<file path="config.mk">
export PLATFORM = asap7
export DESIGN_NAME = flash_audio_sequencer
export DESIGN_NICKNAME = d
export VERILOG_FILES = /design/src/rtl/flash_audio_pkg.sv /design/src/rtl/flash_audio_key_decode.sv /design/src/rtl/flash_audio_sequencer.sv
export SDC_FILE = /design/constraint.sdc
export NUM_CORES = 1
export LEC_CHECK = 0
export BUFFER_PORTS_ARGS = -buffer_cell BUFx2_ASAP7_75t_R
export CAP_MARGIN = 20
export CORE_MARGIN = 1
export CORE_UTILIZATION = 51
export CORNER = BC
export DETAILED_ROUTE_END_ITERATION = 12
export GPL_TIMING_DRIVEN = 0
export PLACE_DENSITY = 0.75
export SYNTH_ARGS = -nofsm -noshare
export SYNTH_HDL_FRONTEND = slang
export SYNTH_SLANG_ARGS = --single-unit
</file>
<file path="constraint.sdc">
# times in ps, capacitances in fF
create_clock -name clk -period 1110 [get_ports clk]
set_input_delay 222 -clock clk [delete_from_list [all_inputs] [get_ports clk]]
set_output_delay 222 -clock clk [all_outputs]
set_load 1 [all_outputs]
</file>
<file path="src/rtl/flash_audio_pkg.sv">
// flash_audio_pkg: shared types and constants for the flash audio sequencer.
// Holds the FSM state enum, ASCII key codes and the word address width.
package flash_audio_pkg;

  localparam int ADDR_W = 23;

  typedef enum logic [2:0] {
    ST_IDLE       = 3'd0,
    ST_WAIT_TICK  = 3'd1,
    ST_READ_REQ   = 3'd2,
    ST_WAIT_DATA  = 3'd3,
    ST_EMIT_FIRST = 3'd4,
    ST_WAIT_TICK2 = 3'd5
  } state_e;

  localparam logic [7:0] KEY_E_UC = 8'h45;
  localparam logic [7:0] KEY_E_LC = 8'h65;
  localparam logic [7:0] KEY_D_UC = 8'h44;
  localparam logic [7:0] KEY_D_LC = 8'h64;
  localparam logic [7:0] KEY_F_UC = 8'h46;
  localparam logic [7:0] KEY_F_LC = 8'h66;
  localparam logic [7:0] KEY_B_UC = 8'h42;
  localparam logic [7:0] KEY_B_LC = 8'h62;
  localparam logic [7:0] KEY_R_UC = 8'h52;
  localparam logic [7:0] KEY_R_LC = 8'h72;

endpackage

</file>
<file path="src/rtl/flash_audio_key_decode.sv">
// flash_audio_key_decode: maps a key strobe to one-hot command strobes.
// Ports: i_key_valid/i_key_code in; o_play/o_stop/o_fwd/o_bwd/o_restart out.
module flash_audio_key_decode
  import flash_audio_pkg::*;
(
  input  logic       i_key_valid,
  input  logic [7:0] i_key_code,
  output logic       o_play,
  output logic       o_stop,
  output logic       o_fwd,
  output logic       o_bwd,
  output logic       o_restart
);

  function automatic logic is_key(
    input logic [7:0] c,
    input logic [7:0] uc,
    input logic [7:0] lc
  );
    return (c == uc) || (c == lc);
  endfunction

  assign o_play    = i_key_valid &
                     is_key(i_key_code, KEY_E_UC, KEY_E_LC);
  assign o_stop    = i_key_valid &
                     is_key(i_key_code, KEY_D_UC, KEY_D_LC);
  assign o_fwd     = i_key_valid &
                     is_key(i_key_code, KEY_F_UC, KEY_F_LC);
  assign o_bwd     = i_key_valid &
                     is_key(i_key_code, KEY_B_UC, KEY_B_LC);
  assign o_restart = i_key_valid &
                     is_key(i_key_code, KEY_R_UC, KEY_R_LC);

endmodule

</file>
<file path="src/rtl/flash_audio_sequencer.sv">
// flash_audio_sequencer: keyboard-controlled flash reader, two 8-bit samples
// per 32-bit word, one sample per tick. Macro FLASH_AUDIO_LOOP_EN: loop song.
module flash_audio_sequencer
  import flash_audio_pkg::*;
#(
  parameter logic [ADDR_W-1:0] LAST_ADDR = 23'h7FFFF
) (
  input  logic              clk,
  input  logic              reset,
  input  logic              sample_tick,
  input  logic              key_valid,
  input  logic [7:0]        key_code,
  output logic              flash_mem_read,
  output logic [ADDR_W-1:0] flash_mem_address,
  output logic [3:0]        flash_mem_byteenable,
  input  logic              flash_mem_waitrequest,
  input  logic [31:0]       flash_mem_readdata,
  input  logic              flash_mem_readdatavalid,
  output logic [7:0]        audio_data,
  output logic              audio_valid,
  output logic              playing,
  output logic              dir_backward
);

  state_e            r_state;
  logic [ADDR_W-1:0] r_addr;
  logic              r_read;
  logic              r_playing;
  logic              r_dir;
  logic              r_rst_pend;
  logic [7:0]        r_b1;
  logic [7:0]        r_b3;
  logic [7:0]        r_second;
  logic [7:0]        r_audio;
  logic              r_valid;

  logic              w_play;
  logic              w_stop;
  logic              w_fwd;
  logic              w_bwd;
  logic              w_restart;
  logic              w_playing_n;
  logic              w_dir_n;
  logic [ADDR_W-1:0] w_start;
  logic              w_at_end;
  logic [ADDR_W-1:0] w_addr_adv;

  flash_audio_key_decode u_key (
    .i_key_valid (key_valid),
    .i_key_code  (key_code),
    .o_play      (w_play),
    .o_stop      (w_stop),
    .o_fwd       (w_fwd),
    .o_bwd       (w_bwd),
    .o_restart   (w_restart)
  );

  // Key effects are resolved first so a same-cycle tick sees them.
  assign w_playing_n = w_stop ? 1'b0 : (w_play ? 1'b1 : r_playing);
  assign w_dir_n     = w_bwd ? 1'b1 : (w_fwd ? 1'b0 : r_dir);

  assign w_start  = r_dir ? LAST_ADDR : '0;
  assign w_at_end = r_dir ? (r_addr == '0) : (r_addr == LAST_ADDR);

  // The wrap target equals the start address of the current direction,
  // so the non-looping build reuses it when the song ends.
  assign w_addr_adv = w_at_end ? (r_dir ? LAST_ADDR : '0) :
                      r_dir    ? r_addr - ADDR_W'(1) :
                                 r_addr + ADDR_W'(1);

  always_ff @(posedge clk) begin
    if (reset) begin
      r_state    <= ST_IDLE;
      r_addr     <= '0;
      r_read     <= 1'b0;
      r_playing  <= 1'b0;
      r_dir      <= 1'b0;
      r_rst_pend <= 1'b0;
      r_b1       <= 8'h00;
      r_b3       <= 8'h00;
      r_second   <= 8'h00;
      r_audio    <= 8'h00;
      r_valid    <= 1'b0;
    end else begin
      r_valid   <= 1'b0;
      r_playing <= w_playing_n;
      r_dir     <= w_dir_n;
      unique case (r_state)
        ST_IDLE: begin
          if (w_restart) r_addr <= w_start;
          if (w_playing_n) r_state <= ST_WAIT_TICK;
        end
        ST_WAIT_TICK: begin
          if (w_restart) r_addr <= w_start;
          if (!w_playing_n) begin
            r_state <= ST_IDLE;
          end else if (!w_restart && sample_tick) begin
            r_read  <= 1'b1;
            r_state <= ST_READ_REQ;
          end
        end
        ST_READ_REQ: begin
          if (w_restart) r_rst_pend <= 1'b1;
          if (!flash_mem_waitrequest) begin
            r_read  <= 1'b0;
            r_state <= ST_WAIT_DATA;
          end
        end
        ST_WAIT_DATA: begin
          if (flash_mem_readdatavalid) begin
            r_rst_pend <= 1'b0;
            if (r_rst_pend || w_restart) begin
              r_addr  <= w_start;
              r_state <= w_playing_n ? ST_WAIT_TICK : ST_IDLE;
            end else if (!w_playing_n) begin
              r_state <= ST_IDLE;
            end else begin
              r_b1    <= flash_mem_readdata[15:8];
              r_b3    <= flash_mem_readdata[31:24];
              r_state <= ST_EMIT_FIRST;
            end
          end else if (w_restart) begin
            r_rst_pend <= 1'b1;
          end
        end
        ST_EMIT_FIRST: begin
          if (w_restart) r_addr <= w_start;
          if (!w_playing_n) begin
            r_state <= ST_IDLE;
          end else if (w_restart) begin
            r_state <= ST_WAIT_TICK;
          end else begin
            r_audio  <= r_dir ? r_b3 : r_b1;
            r_second <= r_dir ? r_b1 : r_b3;
            r_valid  <= 1'b1;
            r_state  <= ST_WAIT_TICK2;
          end
        end
        ST_WAIT_TICK2: begin
          if (w_restart) r_addr <= w_start;
          if (!w_playing_n) begin
            r_state <= ST_IDLE;
          end else if (w_restart) begin
            r_state <= ST_WAIT_TICK;
          end else if (sample_tick) begin
            r_audio <= r_second;
            r_valid <= 1'b1;
            r_addr  <= w_addr_adv;
`ifdef FLASH_AUDIO_LOOP_EN
            r_state <= ST_WAIT_TICK;
`else
            if (w_at_end) begin
              r_playing <= 1'b0;
              r_state   <= ST_IDLE;
            end else begin
              r_state <= ST_WAIT_TICK;
            end
`endif
          end
        end
        default: r_state <= ST_IDLE;
      endcase
    end
  end

  assign flash_mem_read       = r_read;
  assign flash_mem_address    = r_addr;
  assign flash_mem_byteenable = 4'hF;
  assign audio_data           = r_audio;
  assign audio_valid          = r_valid;
  assign playing              = r_playing;
  assign dir_backward         = r_dir;

endmodule

</file>
Yosys cells after proc, flatten, opt, wreduce, memory -nomap -nowiden --
Cells that the tools add are included.
Operators by class: bitwise logic cells 7, equal/unequal tests 29, muxes and demuxes 56, reductions and logical operators 22, $add $sub $neg 2
Operators by type and width (number):
- $mux W23 | 8
- $eq A8 B7 Y1 const B | 10
- $pmux W23 S3 | 1
- $mux W8 | 7
- $mux W3 | 12
- $add A23 B1 Y23 const B | 1
- $eq A23 B19 Y1 const B | 1
- $logic_not A23 Y1 | 1
- $sub A23 B1 Y23 const B | 1
- $mux W1 | 22
- $ne A2 B2 Y1 const B | 11
- $mux W19 | 1
- $pmux W3 S6 | 1
- $pmux W8 S2 | 1
- $reduce_and A4 Y1 | 2
- $reduce_bool A2 Y1 | 4
- $eq A3 B2 Y1 const B | 2
- $eq A3 B3 Y1 const B | 2
- $logic_or A1 B1 Y1 | 6
- $pmux W1 S2 | 3
- $reduce_and A3 Y1 | 2
- $reduce_and A6 Y1 | 1
- $and A1 B1 Y1 | 5
- $reduce_and A5 Y1 | 1
- other kinds (9) | 10
Storage, ports and cells: register bits after elaboration 63

Logic depth before layout (Yosys ltp) --
Gate-level depths: netlist (run 1).
depth in word-level cells 9, mapped depth 16, mapped depth without buffers 10

Hierarchy --
Synthesis (run 1) repeated with hierarchy kept, for this count alone.
Second synthesis, totals: cells, all modules 689, area, all modules 79.957 um2
Modules (own cells, without submodules):
- flash_audio_sequencer | area an instance 78.849 um2, cells an instance 675, sequential area each 18.371 um2, instances 1
- flash_audio_key_decode | area an instance 1.108 um2, cells an instance 14, sequential area each 0.000 um2, instances 1

Worst setup path after synthesis (run 1) --
No wires, ideal clock.
path type flip-flop to flip-flop, start register r_dir, in the netlist dir_backward, end register r_addr[22], in the netlist flash_mem_address[22], setup time 13.6 ps, arrival time 420.6 ps, stages on the path, launching flop included 17, buffers on the path 6, slack 675.7 ps, clock period less this slack 434.3 ps, path through DFFHQNx1 > INVx1 > BUFx2 > BUFx2 > BUFx3 > BUFx2 > BUFx2 > FAx1 > BUFx2 > OR4x1 > AO21x1 > AO22x1 > OA21x2 > AND5x1 > OR4x1 > OA211x2 > OAI22x1
Between the ends: cells in the longest elaborated chain, start to end 6, elaborated cells on any way between the ends 7, those cells by class mux: 7
RTL lines:
- start: declaration | RTL line flash_audio_sequencer.sv:29 | logic r_dir;
- start signal: assignment | RTL line flash_audio_sequencer.sv:87 | r_dir <= w_dir_n;
- $mux W23 / $mux W1 (equally long branches) | RTL line flash_audio_sequencer.sv:68, flash_audio_sequencer.sv:63
- $mux W23 * | RTL line flash_audio_sequencer.sv:67 | assign w_addr_adv = w_at_end ? (r_dir ? LAST_ADDR : '0) :
- $mux W23 * | RTL line flash_audio_sequencer.sv:145 | end else if (sample_tick) begin
- $mux W23 * | RTL line flash_audio_sequencer.sv:143 | end else if (w_restart) begin
- $mux W23 * | RTL line flash_audio_sequencer.sv:141 | if (!w_playing_n) begin
- $pmux W23 S3 * | RTL line flash_audio_sequencer.sv:88 | unique case (r_state)
- end signal: assignment | RTL line flash_audio_sequencer.sv:90 | if (w_restart) r_addr <= w_start;
- end signal: assignment | RTL line flash_audio_sequencer.sv:140 | if (w_restart) r_addr <= w_start;
- end signal: assignment | RTL line flash_audio_sequencer.sv:148 | r_addr <= w_addr_adv;
- end: declaration | RTL line flash_audio_sequencer.sv:26 | logic [ADDR_W-1:0] r_addr;
Every way passes the cells marked *; elsewhere a longest branch is shown, timed or not. A chain may end at the register's enable or synchronous reset.

Worst setup path after layout (run 1) --
start register r_dir, in the netlist dir_backward, end output port dir_backward
RTL lines:
- end: declaration | RTL line flash_audio_sequencer.sv:22 | output logic dir_backward
No word-level cell between the ends.

==> metrics.md, run 1 <==
| Metric | Value |
|---|---|
| Vias per inst | 8.40 |
| Post CTS Setup Buffer Count | 0 |
| Master of the slowest instance on the critical path | DFFHQNx1_ASAP7_75t_R |
| Global routing usage summed across all routing layers | 13.1% |
| Maximum fanout along the worst path | 11 |
| ANT cells | 0 |
| Pins over their slew limit | 0 |
| Max_slew headroom | 80.6% |
| Mean cell area of the mapped netlist | 0.111 um^2 |
| Cells along the critical path | INVx1, BUFx2, BUFx2, BUFx3, BUFx2, BUFx2, BUFx2 |
| Worst skew pair latency | 49 ps |
| TritonCTS Buffers | 9 |
| Count of port buffers added during placement | 63 |
| Placement row count | 46 |
| Number of warnings printed during yosys synthesis | 1 |
| Register bit count reported by yosys | 63 |
| Data arrival, critical path | 321 ps |
| Count of routing violations after the opening detailed-route iteration | 233 |
| Cells on worst reg2reg path | 16 |
| Nature of the critical path endpoint | output port |
| Root cell of the clock tree | BUFx4_ASAP7_75t_R |
| Antenna Violating Nets Remaining | 0 |
| DIE AREA | 216 um^2 |
| Most frequent cells after synthesis | 90 x AO21x1_ASAP7_75t_R, 71 x BUFx2_ASAP7_75t_R, 68 x NAND2x1_ASAP7_75t_R |
| Sequential area share after synthesis | 22.4% |
| Final Net Count | 866 |
| Synth Flop Type | DFFHQNx1_ASAP7_75t_R |
| Count of cells resized by post-cts repair | 0 |
| Clock Skews | 3.80 ps |
| Worst slack on hold paths | 36.4 ps |
| # Max-Cap Violations | 0 |
| Least-Margin Pin Slew | 62.1 ps |
| Global route overflow | 0 |
| Count of distinct cell types in the synthesized netlist | 39 |
| Startpoint kind of the worst setup timing path | register |
| Portion of the clock cycle consumed by the worst path in the final layout | 48.9% |
| First-pass GRT wire length | 3520 um |
| Clock tree from TritonCTS | built |
| Synth top area share | 22.4% |
| Detailed-route wire length | 2340 um |
| RSZ-0062 raised after global routing | no |
| Status | finished clean |
| Async set-or-reset flop fraction in the synthesized netlist | 0% |
| Power per standard cell area | 2450 mW/mm^2 |
| Aggregate negative setup slack | 0 ps |
| Gate count of the mapped netlist | 742 |
| H-Tree Depth | 3 |
| Endpoint of the most critical register-to-register path | flash_mem_address[22] |
| Total of hold buffers inserted after clock tree synthesis | 0 |
| Fmax | 1840 MHz |
| VDD IR-drop max | 0.854 mV |
| Average routed wire per standard cell | 2.55 um |
| Hold Fails Final Rpt | 0 |
| Most common cell in the netlist | AO21x1_ASAP7_75t_R |
| Cell depth of the worst min-delay path | 1 |
| Growth of design area from synthesis to finish | 12.1% |
| Clock transition time at the flip-flop clock pins of the worst setup and hold paths | 19 ps |
| I/O pin cnt | 85 |
| Final HPWL from detailed placement | 1790 um |
| Via count of the first global-routing pass | 6722 |
| Shortest clock period the worst path allows after layout | 543 ps |
| Main area contributors after synthesis | DFFHQNx1_ASAP7_75t_R 22%, AO21x1_ASAP7_75t_R 9.6%, OA211x2_ASAP7_75t_R 7.8% |
| Kind of critical path | register to output port |
| Worst r2r src | dir_backward |
| Initial core utilization | 52.4% |
| Width of the chip | 14.7 um |
| Buf/Inv on CP | 7 |
| Most area-hungry cell type in the Yosys netlist | DFFHQNx1_ASAP7_75t_R |
| Layout cell share with drive strength beyond 1 | 36.2% |
| Number of clock sinks | 63 |
| Most common cell type on the critical path | BUFx2_ASAP7_75t_R |
| Max incr delay on CP | 57 ps |
| Worst R2R Setup Slack | 599 ps |
| Initial DRT Pass Iterations | 4 |
| Deepest clock path buffer count | 2 |
| Required arrival time at the worst endpoint | 888 ps |
| Hold endpoint | flash_mem_read |
| Netlist area before placement | 82.2 um^2 |
| Count of endpoints failing setup in the final report | 0 |
| Total number of vias | 7690 |
| Family with the most delay on the worst path | buffers and inverters |
| Area inside the core boundary | 157 um^2 |
| Static leakage | 0.0653 uW |
| DRC violations left | 0 |
| Final weighted congestion in routability-driven placement | 0.656 |
| Hold/Removal Path Class | register to register |
| Largest net degree at the start of global routing | 13 |
| Worst Hold Launch | flash_mem_read |
| Die Height | 14.7 um |
how the worst max path moves through the flow:
stage	start	end	cells after the start
final	dir_backward	dir_backward	7
after global routing	dir_backward	dir_backward	7
after CTS	dir_backward	dir_backward	7
after detailed placement	dir_backward	flash_mem_address[22]	16
after global placement	dir_backward	flash_mem_address[22]	16
after floorplan	dir_backward	flash_mem_address[22]	16
power breakdown:
part           internal, uW  total, uW  switching (uW)
combinational          18.4       48.7            30.3
clock                  51.5       89.1            37.6
sequential             87.6       88.1           0.523
total                   157        226            68.4
cell families (layout without fill, tap and decap cells):
family,after synthesis,in the layout,share of synthesized area [%]
xor+xnor,5,5,0.976
buf+inv,137,216,9.88
fa+ha+maj,1,1,0.248
simple gates,274,274,31.1
flops,63,63,22.4
other cells,1,4,0.0532
compound gates,261,261,35.4
state kept, by name, indices dropped and copies added, names as in the netlist, 3 cells and up:
name,flops
r_b1,8
r_b3,8
r_state,3
flash_mem_address,23
r_second,8
audio_data,8
cells in the final DEF (no fill, tap or decap), types with 13 or more instances in the layout:
| cell type | instances |
|---|---|
| OA21x2_ASAP7_75t_R | 38 |
| AND2x2_ASAP7_75t_R | 27 |
| INVx1_ASAP7_75t_R | 64 |
| NOR2x1_ASAP7_75t_R | 34 |
| OR3x1_ASAP7_75t_R | 29 |
| OR5x1_ASAP7_75t_R | 13 |
| OAI21x1_ASAP7_75t_R | 16 |
| OA211x2_ASAP7_75t_R | 55 |
| AND3x1_ASAP7_75t_R | 38 |
| BUFx2_ASAP7_75t_R | 134 |
| NAND2x1_ASAP7_75t_R | 68 |
| AO21x1_ASAP7_75t_R | 90 |
| AO32x1_ASAP7_75t_R | 13 |
| OR2x2_ASAP7_75t_R | 13 |
| AND4x1_ASAP7_75t_R | 26 |
| DFFHQNx1_ASAP7_75t_R | 63 |
routing by layer:
layer	track usage, %	routed length, um	vias to the layer above
M2	30.1	785	4040
M7	0	0	-
M4	5.45	406	83
M3	25.2	1080	718
M6	0	0	0
M5	3.22	69	0
M1	-	-	2849
worst register-to-register path: stages, from the launching register on:
cell and delay (ps):
DFFHQNx1_ASAP7_75t_R 57, INVx1_ASAP7_75t_R 32, BUFx2_ASAP7_75t_R 33, BUFx2_ASAP7_75t_R 33, BUFx3_ASAP7_75t_R 28, BUFx2_ASAP7_75t_R 30
BUFx2_ASAP7_75t_R 34, FAx1_ASAP7_75t_R 23, BUFx2_ASAP7_75t_R 27, OR4x1_ASAP7_75t_R 30, AO21x1_ASAP7_75t_R 21, AO22x1_ASAP7_75t_R 33
OA21x2_ASAP7_75t_R 30, AND5x1_ASAP7_75t_R 25, OR4x1_ASAP7_75t_R 27, OA211x2_ASAP7_75t_R 27, OAI22x1_ASAP7_75t_R 10
area by class of cell:
cell class | instances | area, um^2
fill | 836 | 64.8
multi-input combinational | 541 | 55.6
sequential | 63 | 18.4
buffer | 72 | 5.26
timing repair buffer | 63 | 4.59
inverter | 65 | 2.86
tap | 92 | 2.68
clock buffer | 13 | 2.06
clock inverter | 3 | 0.510
tie | 4 | 0.175
through the flow:
stage          worst slack, ps  area [um^2]  total power [uW]  util, %  std cells
2_1_floorplan              676         82.3               131        -        745
3_5_place_dp               615         89.6               139     57.1        900
5_1_grt                    565         92.1               230     58.7        916
4_1_cts                    578         92.1               225     58.7        916
6_report                   567         92.1               226     58.7        916
3_3_place_gp               617         89.6               139     57.1        900
No activity file was read; power rests on OpenSTA's default activity.
==> run 2, diff against run 1 <==
--- a/config.mk
+++ b/config.mk
@@ -12,7 +12,7 @@
 export CORNER = BC
 export DETAILED_ROUTE_END_ITERATION = 12
 export GPL_TIMING_DRIVEN = 0
-export PLACE_DENSITY = 0.75
+export PLACE_DENSITY = 0.78
 export SYNTH_ARGS = -nofsm -noshare
 export SYNTH_HDL_FRONTEND = slang
 export SYNTH_SLANG_ARGS = --single-unit
==> constraint.sdc (replaced) <==
# times in ps, capacitances in fF
create_clock -name clk -period 490 [get_ports clk]
set_input_delay 98 -clock clk [delete_from_list [all_inputs] [get_ports clk]]
set_output_delay 98 -clock clk [all_outputs]
set_load 1 [all_outputs]
==> run 2 against run 1 <==
Against the previous run: combinational power is 130% higher; die area stayed put; clock skew is 0.31 ps lower; via count is 1.4% higher; clock-buffer cell count stayed put; critical path depth is 8 higher.
==> metrics.md, run 2 (synthesis results as in run 1) <==
| Metric | Value |
|---|---|
| Global route overflow | 0 (unchanged) |
| Nature of the critical path endpoint | register |
| Hold Fails Final Rpt | 0 (unchanged) |
| DRC violations left | 0 (unchanged) |
| VDD IR-drop max | 1.80 mV (+110%) |
| Deepest clock path buffer count | 2 (unchanged) |
| I/O pin cnt | 85 (unchanged) |
| Cell depth of the worst min-delay path | 1 (unchanged) |
| TritonCTS Buffers | 9 (unchanged) |
| Most common cell after layout, fill and taps aside | BUFx2_ASAP7_75t_R |
| Shortest clock period the worst path allows after layout | 465 ps |
| Post CTS Setup Buffer Count | 0 (unchanged) |
| Fmax | 2150 MHz |
| Root cell of the clock tree | BUFx4_ASAP7_75t_R |
| Placement row count | 46 (unchanged) |
| Count of port buffers added during placement | 63 (unchanged) |
| Status | finished clean |
| Worst r2r src | dir_backward |
| Worst skew pair latency | 49 ps (about the same) |
| Setup slack after placement | -0.474 ps (-615 ps) |
| Static leakage | 0.0646 uW (-1.2%) |
| Total number of vias | 7797 (+1.4%) |
| Aggregate negative setup slack | 0 ps (unchanged) |
| Worst Hold Launch | flash_mem_read |
| Clock tree from TritonCTS | built |
| Fin worst setup slack | 24.5 ps (-542 ps) |
| Flip-flop count of the largest register, all copies and words added | 23 (unchanged) |
| DIE AREA | 216 um^2 (unchanged) |
| Power per standard cell area | 5020 mW/mm^2 (+100%) |
| Max_slew headroom | 80.1% (-0.52 points) |
| Hold endpoint | flash_mem_read |
| Combinational fraction of design power | 24.2% (+2.6 points) |
| Sw Ratio | 32.7% (+2.5 points) |
| Global routing usage summed across all routing layers | 13.1% (-0.055 points) |
| Net Switching | 150 uW (+120%) |
| Growth of design area from synthesis to finish | 11.0% |
| Clock transition time at the flip-flop clock pins of the worst setup and hold paths | 18 ps (-2 ps) |
| Maximum fanout along the worst path | 19 (+8) |
| Die Height | 14.7 um (unchanged) |
| Largest net degree at the start of global routing | 12 (-1) |
| Placed cell areas | 89.6 um^2 (unchanged) |
| Count of routing violations after the opening detailed-route iteration | 234 (+0.43%) |
| Required arrival time at the worst endpoint | 527 ps (-361 ps) |
| Area inside the core boundary | 157 um^2 (unchanged) |
| Detailed-route wire length | 2330 um (-0.60%) |
| First-pass GRT wire length | 3520 um (about the same) |
| Final weighted congestion in routability-driven placement | 0.656 (about the same) |
| Vias per inst | 8.52 (+1.5%) |
| H-Tree Depth | 3 (unchanged) |
| Endpoint of the most critical register-to-register path | flash_mem_address[22] |
| Via count of the first global-routing pass | 6956 (+3.5%) |
| ANT cells | 0 (unchanged) |
| Antenna Violating Nets Remaining | 0 (unchanged) |
| Kind of critical path | register to register |
| Data arrival, critical path | 502 ps (+181 ps) |
| Footprint of the multi-input gates | 55.6 um^2 (unchanged) |
| Total power of the final layout | 458 uW (+100%) |
| Part of the power in the clock network | 32.2% (-7.2 points) |
| Highest-count cells in the layout ignoring fill and taps | 132 x BUFx2_ASAP7_75t_R, 90 x AO21x1_ASAP7_75t_R, 68 x NAND2x1_ASAP7_75t_R, 63 x INVx1_ASAP7_75t_R, 62 x DFFHQNx1_ASAP7_75t_R |
| RSZ-0062 raised after global routing | no |
| Worst slack on hold paths | 36.3 ps (-0.152 ps) |
| Clock Skews | 3.49 ps (-0.311 ps) |
| Worst R2R Setup Slack | 25 ps (-574 ps) |
| Cells on worst reg2reg path | 15 (-1) |
| Internal power summed over all cells | 308 uW (+96%) |
| Count of endpoints failing setup in the final report | 0 (unchanged) |
| Average routed wire per standard cell | 2.54 um (-0.49%) |
| Number of fill cells | 864 (+3.3%) |
| Storage cell area | 18.4 um^2 (about the same) |
| Pins over their slew limit | 0 (unchanged) |
| # Max-Cap Violations | 0 (unchanged) |
| Sequential group share of total power | 43.6% (+4.6 points) |
| Hold/Removal Path Class | register to register |
| Final HPWL from detailed placement | 1770 um (-0.91%) |
| Startpoint kind of the worst setup timing path | register |
| Initial DRT Pass Iterations | 4 (unchanged) |
| Number of clock sinks | 63 (unchanged) |
| Portion of the clock cycle consumed by the worst path in the final layout | 95.0% |
| Final design area excluding fillers | 91.2 um^2 (-1.0%) |
| Width of the chip | 14.7 um (unchanged) |
| Final Net Count | 865 (-0.12%) |
| Initial core utilization | 52.4% (unchanged) |
| Least-Margin Pin Slew | 63.8 ps (+1.68 ps) |
| Layout cell share with drive strength beyond 1 | 36.3% (+0.17 points) |
run 2: layout make-up:
class | count | share of cell area, %
clock inverters | 3 | 0.320
flip-flops and latches | 63 | 20.2
plain buffers | 71 | 5.71
tie cells | 4 | 0.192
multi-input cells | 541 | 61.0
clock buffers | 13 | 1.52
inverters | 65 | 3.15
well taps | 92 | 2.94
repair buffers | 63 | 5.03
run 2: worst max-delay path, stage by stage (launching register included):
cell                  delay (ps)
DFFHQNx2_ASAP7_75t_R          56
INVx2_ASAP7_75t_R             18
BUFx2_ASAP7_75t_R             41
BUFx3_ASAP7_75t_R             31
BUFx2_ASAP7_75t_R             30
BUFx3_ASAP7_75t_R             29
FAx1_ASAP7_75t_R              18
BUFx2_ASAP7_75t_R             26
OR4x1_ASAP7_75t_R             28
AO21x1_ASAP7_75t_R            21
AO22x1_ASAP7_75t_R            32
OA21x2_ASAP7_75t_R            29
AND5x1_ASAP7_75t_R            25
OR4x1_ASAP7_75t_R             26
OA211x2_ASAP7_75t_R           27
OAI22x1_ASAP7_75t_R           10
run 2: how the worst max path moves through the flow:
stage | slack [ps] | end | start
floorplan | 56 | flash_mem_address[22] | dir_backward
global placement | -0.8 | flash_mem_address[22] | dir_backward
detailed placement | -0.5 | flash_mem_address[22] | dir_backward
CTS | 0.8 | flash_mem_address[22] | dir_backward
global route | 11 | flash_mem_address[22] | dir_backward
finish | 25 | flash_mem_address[22] | dir_backward
run 2: power groups by stage:
stage	clock, uW	combinational, uW	sequential, uW
6_report	147	111	200
5_1_grt	154	114	200
4_1_cts	147	108	200
3_5_place_dp	0	108	207
3_3_place_gp	0	107	207
2_1_floorplan	0	89.1	207
run 2: per-stage QoR:
stage / instances / util [%]
after floorplan: 745 / -
after global placement: 900 / 57.1
after detailed placement: 900 / 57.1
after CTS: 916 / 58.2
after global routing: 915 / 58.1
final: 915 / 58.1
run 2: per-layer routing:
layer / wire length [um] / part of all wire (%) / track usage (%)
M7: 0 / 0 / 0
M6: 2 / 0.086 / 0
M5: 91 / 3.9 / 4.34
M4: 419 / 18 / 5.49
M3: 1080 / 46 / 25.3
M2: 733 / 32 / 28.6
run 2: what timing repair did:
| action | 4_1_cts | 5_1_grt |
|---|---|---|
| endpoints found under the setup margin | 1 | 3 |
| hold buffers | 0 | 0 |
| gates resized for setup | 1 | 2 |
==> run 3, diff against run 2 <==
--- a/config.mk
+++ b/config.mk
@@ -5,6 +5,7 @@
 export SDC_FILE = /design/constraint.sdc
 export NUM_CORES = 1
 export LEC_CHECK = 0
+export ABC_AREA = 1
 export BUFFER_PORTS_ARGS = -buffer_cell BUFx2_ASAP7_75t_R
 export CAP_MARGIN = 20
 export CORE_MARGIN = 1
==> run 3 against run 2 <==
Against the previous run: via count fell by 14%; clock power rose by 22%; hold slack got worse by 0.22 ps; setup slack improved by 160 ps; combinational power rose by 13%; critical endpoint is now flash_mem_address[16]; largest cell class unchanged.
==> metrics.md, run 3 <==
| Metric | Value |
|---|---|
| Hold/Removal Path Class | register to register |
| Hold endpoint | flash_mem_read |
| Vias per inst | 6.99 (-18%) |
| Cell depth of the worst min-delay path | 1 (unchanged) |
| Pins over their slew limit | 0 (unchanged) |
| RSZ-0062 raised after global routing | no |
| Synthesized-area fraction occupied by ao, oa, aoi and oai cells | 33.1% (-2.4 points) |
| Max_slew headroom | 76.5% (-3.5 points) |
| Synth top area share | 21.4% (-0.95 points) |
| Deepest clock path buffer count | 2 (unchanged) |
| Largest net degree at the start of global routing | 13 (+1) |
| Count of port buffers added during placement | 62 (-1.6%) |
| Most common cell after layout, fill and taps aside | NOR2x1_ASAP7_75t_R |
| Gate count of the mapped netlist | 782 (+5.4%) |
| Worst skew pair latency | 48 ps (about the same) |
| Count of routing violations after the opening detailed-route iteration | 147 (-37%) |
| Width of the chip | 15.0 um (+1.9%) |
| Final weighted congestion in routability-driven placement | 0.607 (-7.6%) |
| Master of the slowest instance on the critical path | DFFHQNx1_ASAP7_75t_R |
| Placed cell areas | 93.2 um^2 (+4.1%) |
| VDD IR-drop max | 1.74 mV (-3.5%) |
| Cells along the critical path | INVx1, BUFx2, FAx1, INVx1, AND3x1, NOR2x1, INVx1, AOI21x1, OAI21x1, XNOR2x2, AOI21x1, OAI21x1, AOI21x1 |
| Count of endpoints failing setup in the final report | 0 (unchanged) |
| Maximum fanout along the worst path | 11 (-8) |
| Clock tree from TritonCTS | built |
| Number of clock sinks | 63 (unchanged) |
| Number of warnings printed during yosys synthesis | 1 (unchanged) |
| Mean cell area of the mapped netlist | 0.110 um^2 (-0.91%) |
| Arithmetic-cell share of the synthesized area counting full adders, half adders and majority gates | 0.238% (-0.011 points) |
| Synth Flop Type | DFFHQNx1_ASAP7_75t_R |
| Total number of vias | 6687 (-14%) |
| Fmax | 3320 MHz (+55%) |
| Average routed wire per standard cell | 1.95 um (-23%) |
| Global routing usage summed across all routing layers | 10.2% (-2.9 points) |
| Root cell of the clock tree | BUFx4_ASAP7_75t_R |
| Count of distinct cell types in the synthesized netlist | 35 (-10%) |
| Required arrival time at the worst endpoint | 529 ps (+2 ps) |
| Layout cell share with drive strength beyond 1 | 30.6% (-5.7 points) |
| Final design area excluding fillers | 95.3 um^2 (+4.5%) |
| Largest family of logic cells by synthesized area | compound AO/OA/AOI/OAI gates |
| Least-Margin Pin Slew | 75.1 ps (+11.3 ps) |
| Worst R2R Setup Slack | 189 ps (+165 ps) |
| Footprint of the multi-input gates | 59.0 um^2 (+6.0%) |
| Shortest clock period the worst path allows after layout | 301 ps (-165 ps) |
| Clock Skews | 2.84 ps (-0.643 ps) |
| Sequential area share after synthesis | 21.4% (-0.95 points) |
| Async set-or-reset flop fraction in the synthesized netlist | 0% (unchanged) |
| I/O pin cnt | 85 (unchanged) |
| Power per standard cell area | 5350 mW/mm^2 (+6.6%) |
| Most common cell in the netlist | NOR2x1_ASAP7_75t_R |
| Final Net Count | 905 (+4.6%) |
| Initial core utilization | 52.4% (about the same) |
| Final HPWL from detailed placement | 1500 um (-15%) |
| Initial DRT Pass Iterations | 4 (unchanged) |
| Buf/Inv on CP | 4 (-2) |
| Netlist area before placement | 85.8 um^2 (+4.4%) |
| Worst r2r src | dir_backward |
| Status | finished clean |
| Hold Fails Final Rpt | 0 (unchanged) |
| Cells on worst reg2reg path | 13 (-2) |
| Highest-count cells in the layout ignoring fill and taps | 104 x NOR2x1_ASAP7_75t_R, 102 x INVx1_ASAP7_75t_R, 97 x BUFx2_ASAP7_75t_R, 82 x AO21x1_ASAP7_75t_R, 66 x NAND2x1_ASAP7_75t_R |
| DIE AREA | 224 um^2 (+3.8%) |
| Static leakage | 0.0659 uW (+2.2%) |
| Number of fill cells | 953 (+10%) |
| Growth of design area from synthesis to finish | 11.1% (about the same) |
| Global route overflow | 0 (unchanged) |
| Via count of the first global-routing pass | 6198 (-11%) |
| Max incr delay on CP | 44 ps (-11 ps) |
| Aggregate negative setup slack | 0 ps (unchanged) |
| Final core utilization | 58.2% (+0.066 points) |
| Data arrival, critical path | 340 ps (-162 ps) |
| Most area-hungry cell type in the Yosys netlist | DFFHQNx1_ASAP7_75t_R |
| First-pass GRT wire length | 2970 um (-16%) |
| Main area contributors after synthesis | DFFHQNx1_ASAP7_75t_R 21%, NOR2x1_ASAP7_75t_R 11%, AOI21x1_ASAP7_75t_R 8.6% |
| Die Height | 15.0 um (+1.9%) |
| Share of the synthesized netlist area taken by xor and xnor gates | 5.79% (+4.8 points) |
| Placement row count | 47 (+2.2%) |
| Endpoint of the most critical register-to-register path | flash_mem_address[16] |
| # Max-Cap Violations | 0 (unchanged) |
| Detailed-route wire length | 1860 um (-20%) |
| Register bit count reported by yosys | 63 (unchanged) |
| Kind of critical path | register to register |
| TritonCTS Buffers | 9 (unchanged) |
| Clock transition time at the flip-flop clock pins of the worst setup and hold paths | 17 ps (about the same) |
| Area share of and/or/nand/nor cells after synthesis | 29.6% (-1.4 points) |
| Count of cells resized by post-cts repair | 0 (-1) |
| Worst Hold Launch | flash_mem_read |
| H-Tree Depth | 3 (unchanged) |
| Antenna Violating Nets Remaining | 0 (unchanged) |
| ANT cells | 0 (unchanged) |
| Startpoint kind of the worst setup timing path | register |
| Total of hold buffers inserted after clock tree synthesis | 0 (unchanged) |
| Most frequent cells after synthesis | 104 x NOR2x1_ASAP7_75t_R, 102 x INVx1_ASAP7_75t_R, 82 x AO21x1_ASAP7_75t_R |
| DRC violations left | 0 (unchanged) |
| Storage cell area | 18.4 um^2 (about the same) |
| Flip-flop count of the largest register, all copies and words added | 23 (unchanged) |
| Nature of the critical path endpoint | register |
| Post CTS Setup Buffer Count | 0 (unchanged) |
| Area inside the core boundary | 164 um^2 (+4.4%) |
| Family with the most delay on the worst path | buffers and inverters |
| Portion of the clock cycle consumed by the worst path in the final layout | 61.4% (-34 points) |
==> run 3: changes by cell type in the layout (fill, tap and decap cells not counted), moves of 11 or more <==
cell / delta
NOR2x1_ASAP7_75t_R: +70
AOI21x1_ASAP7_75t_R: +52
INVx1_ASAP7_75t_R: +39
OAI21x1_ASAP7_75t_R: +39
OA211x2_ASAP7_75t_R: -38
BUFx2_ASAP7_75t_R: -35
OR3x1_ASAP7_75t_R: -29
XOR2x2_ASAP7_75t_R: +25
AND3x1_ASAP7_75t_R: -23
AND4x1_ASAP7_75t_R: -22
AO32x1_ASAP7_75t_R: -13
OR5x1_ASAP7_75t_R: -12
AND2x2_ASAP7_75t_R: +11
OR2x2_ASAP7_75t_R: -11
==> run 3: logic make-up after synthesis <==
| kind of cell | after synthesis |
|---|---|
| compound gates | 264 |
| xor+xnor | 31 |
| fa+ha+maj | 1 |
| buf+inv | 153 |
| flops | 63 |
| other cells | 1 |
| simple gates | 269 |
==> run 3: final cells by class <==
class / count / share of cell area [%]
clock inverters: 4 / 0.413
clock buffers: 12 / 1.79
inverters: 110 / 5.22
plain buffers: 43 / 3.63
tie cells: 4 / 0.184
multi-input cells: 565 / 61.9
well taps: 94 / 2.88
flip-flops and latches: 63 / 19.3
repair buffers: 62 / 4.74
==> run 3: worst max-delay path by stage <==
stage	slack (ps)	depth (start not counted)	start	end
after CTS	193	13	dir_backward	flash_mem_address[16]
final	189	13	dir_backward	flash_mem_address[16]
after floorplan	188	14	key_code[7]	r_b1[6]
after global placement	159	15	key_code[7]	r_b1[6]
after global routing	177	13	dir_backward	flash_mem_address[16]
after detailed placement	157	15	key_code[7]	r_b1[5]
==> run 3: worst register-to-register path, stage delays in order (launching register included) <==
cell and delay [ps]:
DFFHQNx1_ASAP7_75t_R 44, INVx1_ASAP7_75t_R 24, BUFx2_ASAP7_75t_R 36, FAx1_ASAP7_75t_R 25, INVx1_ASAP7_75t_R 20, AND3x1_ASAP7_75t_R 26, NOR2x1_ASAP7_75t_R 19, INVx1_ASAP7_75t_R 12
AOI21x1_ASAP7_75t_R 14, OAI21x1_ASAP7_75t_R 14, XNOR2x2_ASAP7_75t_R 28, AOI21x1_ASAP7_75t_R 11, OAI21x1_ASAP7_75t_R 9, AOI21x1_ASAP7_75t_R 10
==> run 3: per-layer routing <==
| layer | share of wire (%) | wire (um) | global-route usage, % |
|---|---|---|---|
| M2 | 39 | 719 | 23.7 |
| M3 | 50 | 926 | 21.0 |
| M4 | 9.5 | 177 | 2.17 |
| M5 | 2.1 | 39 | 2.25 |
| M6 | 0 | 0 | 0 |
| M7 | 0 | 0 | 0 |
==> run 3: stage by stage <==
stage,total power (uW),hold WS (ps),setup WS (ps),cells
3_3_place_gp,336,36.8,159,941
3_5_place_dp,336,36.3,157,941
5_1_grt,522,37.6,177,957
6_report,510,36.1,189,957
4_1_cts,509,36.4,193,957
2_1_floorplan,317,35.1,188,785
==> run 3: power by group <==
group	switching, uW	internal [uW]	total [uW]
sequential	4.84	200	205
combinational	83.8	41.0	125
clock	84.2	95.6	180
total	173	337	510
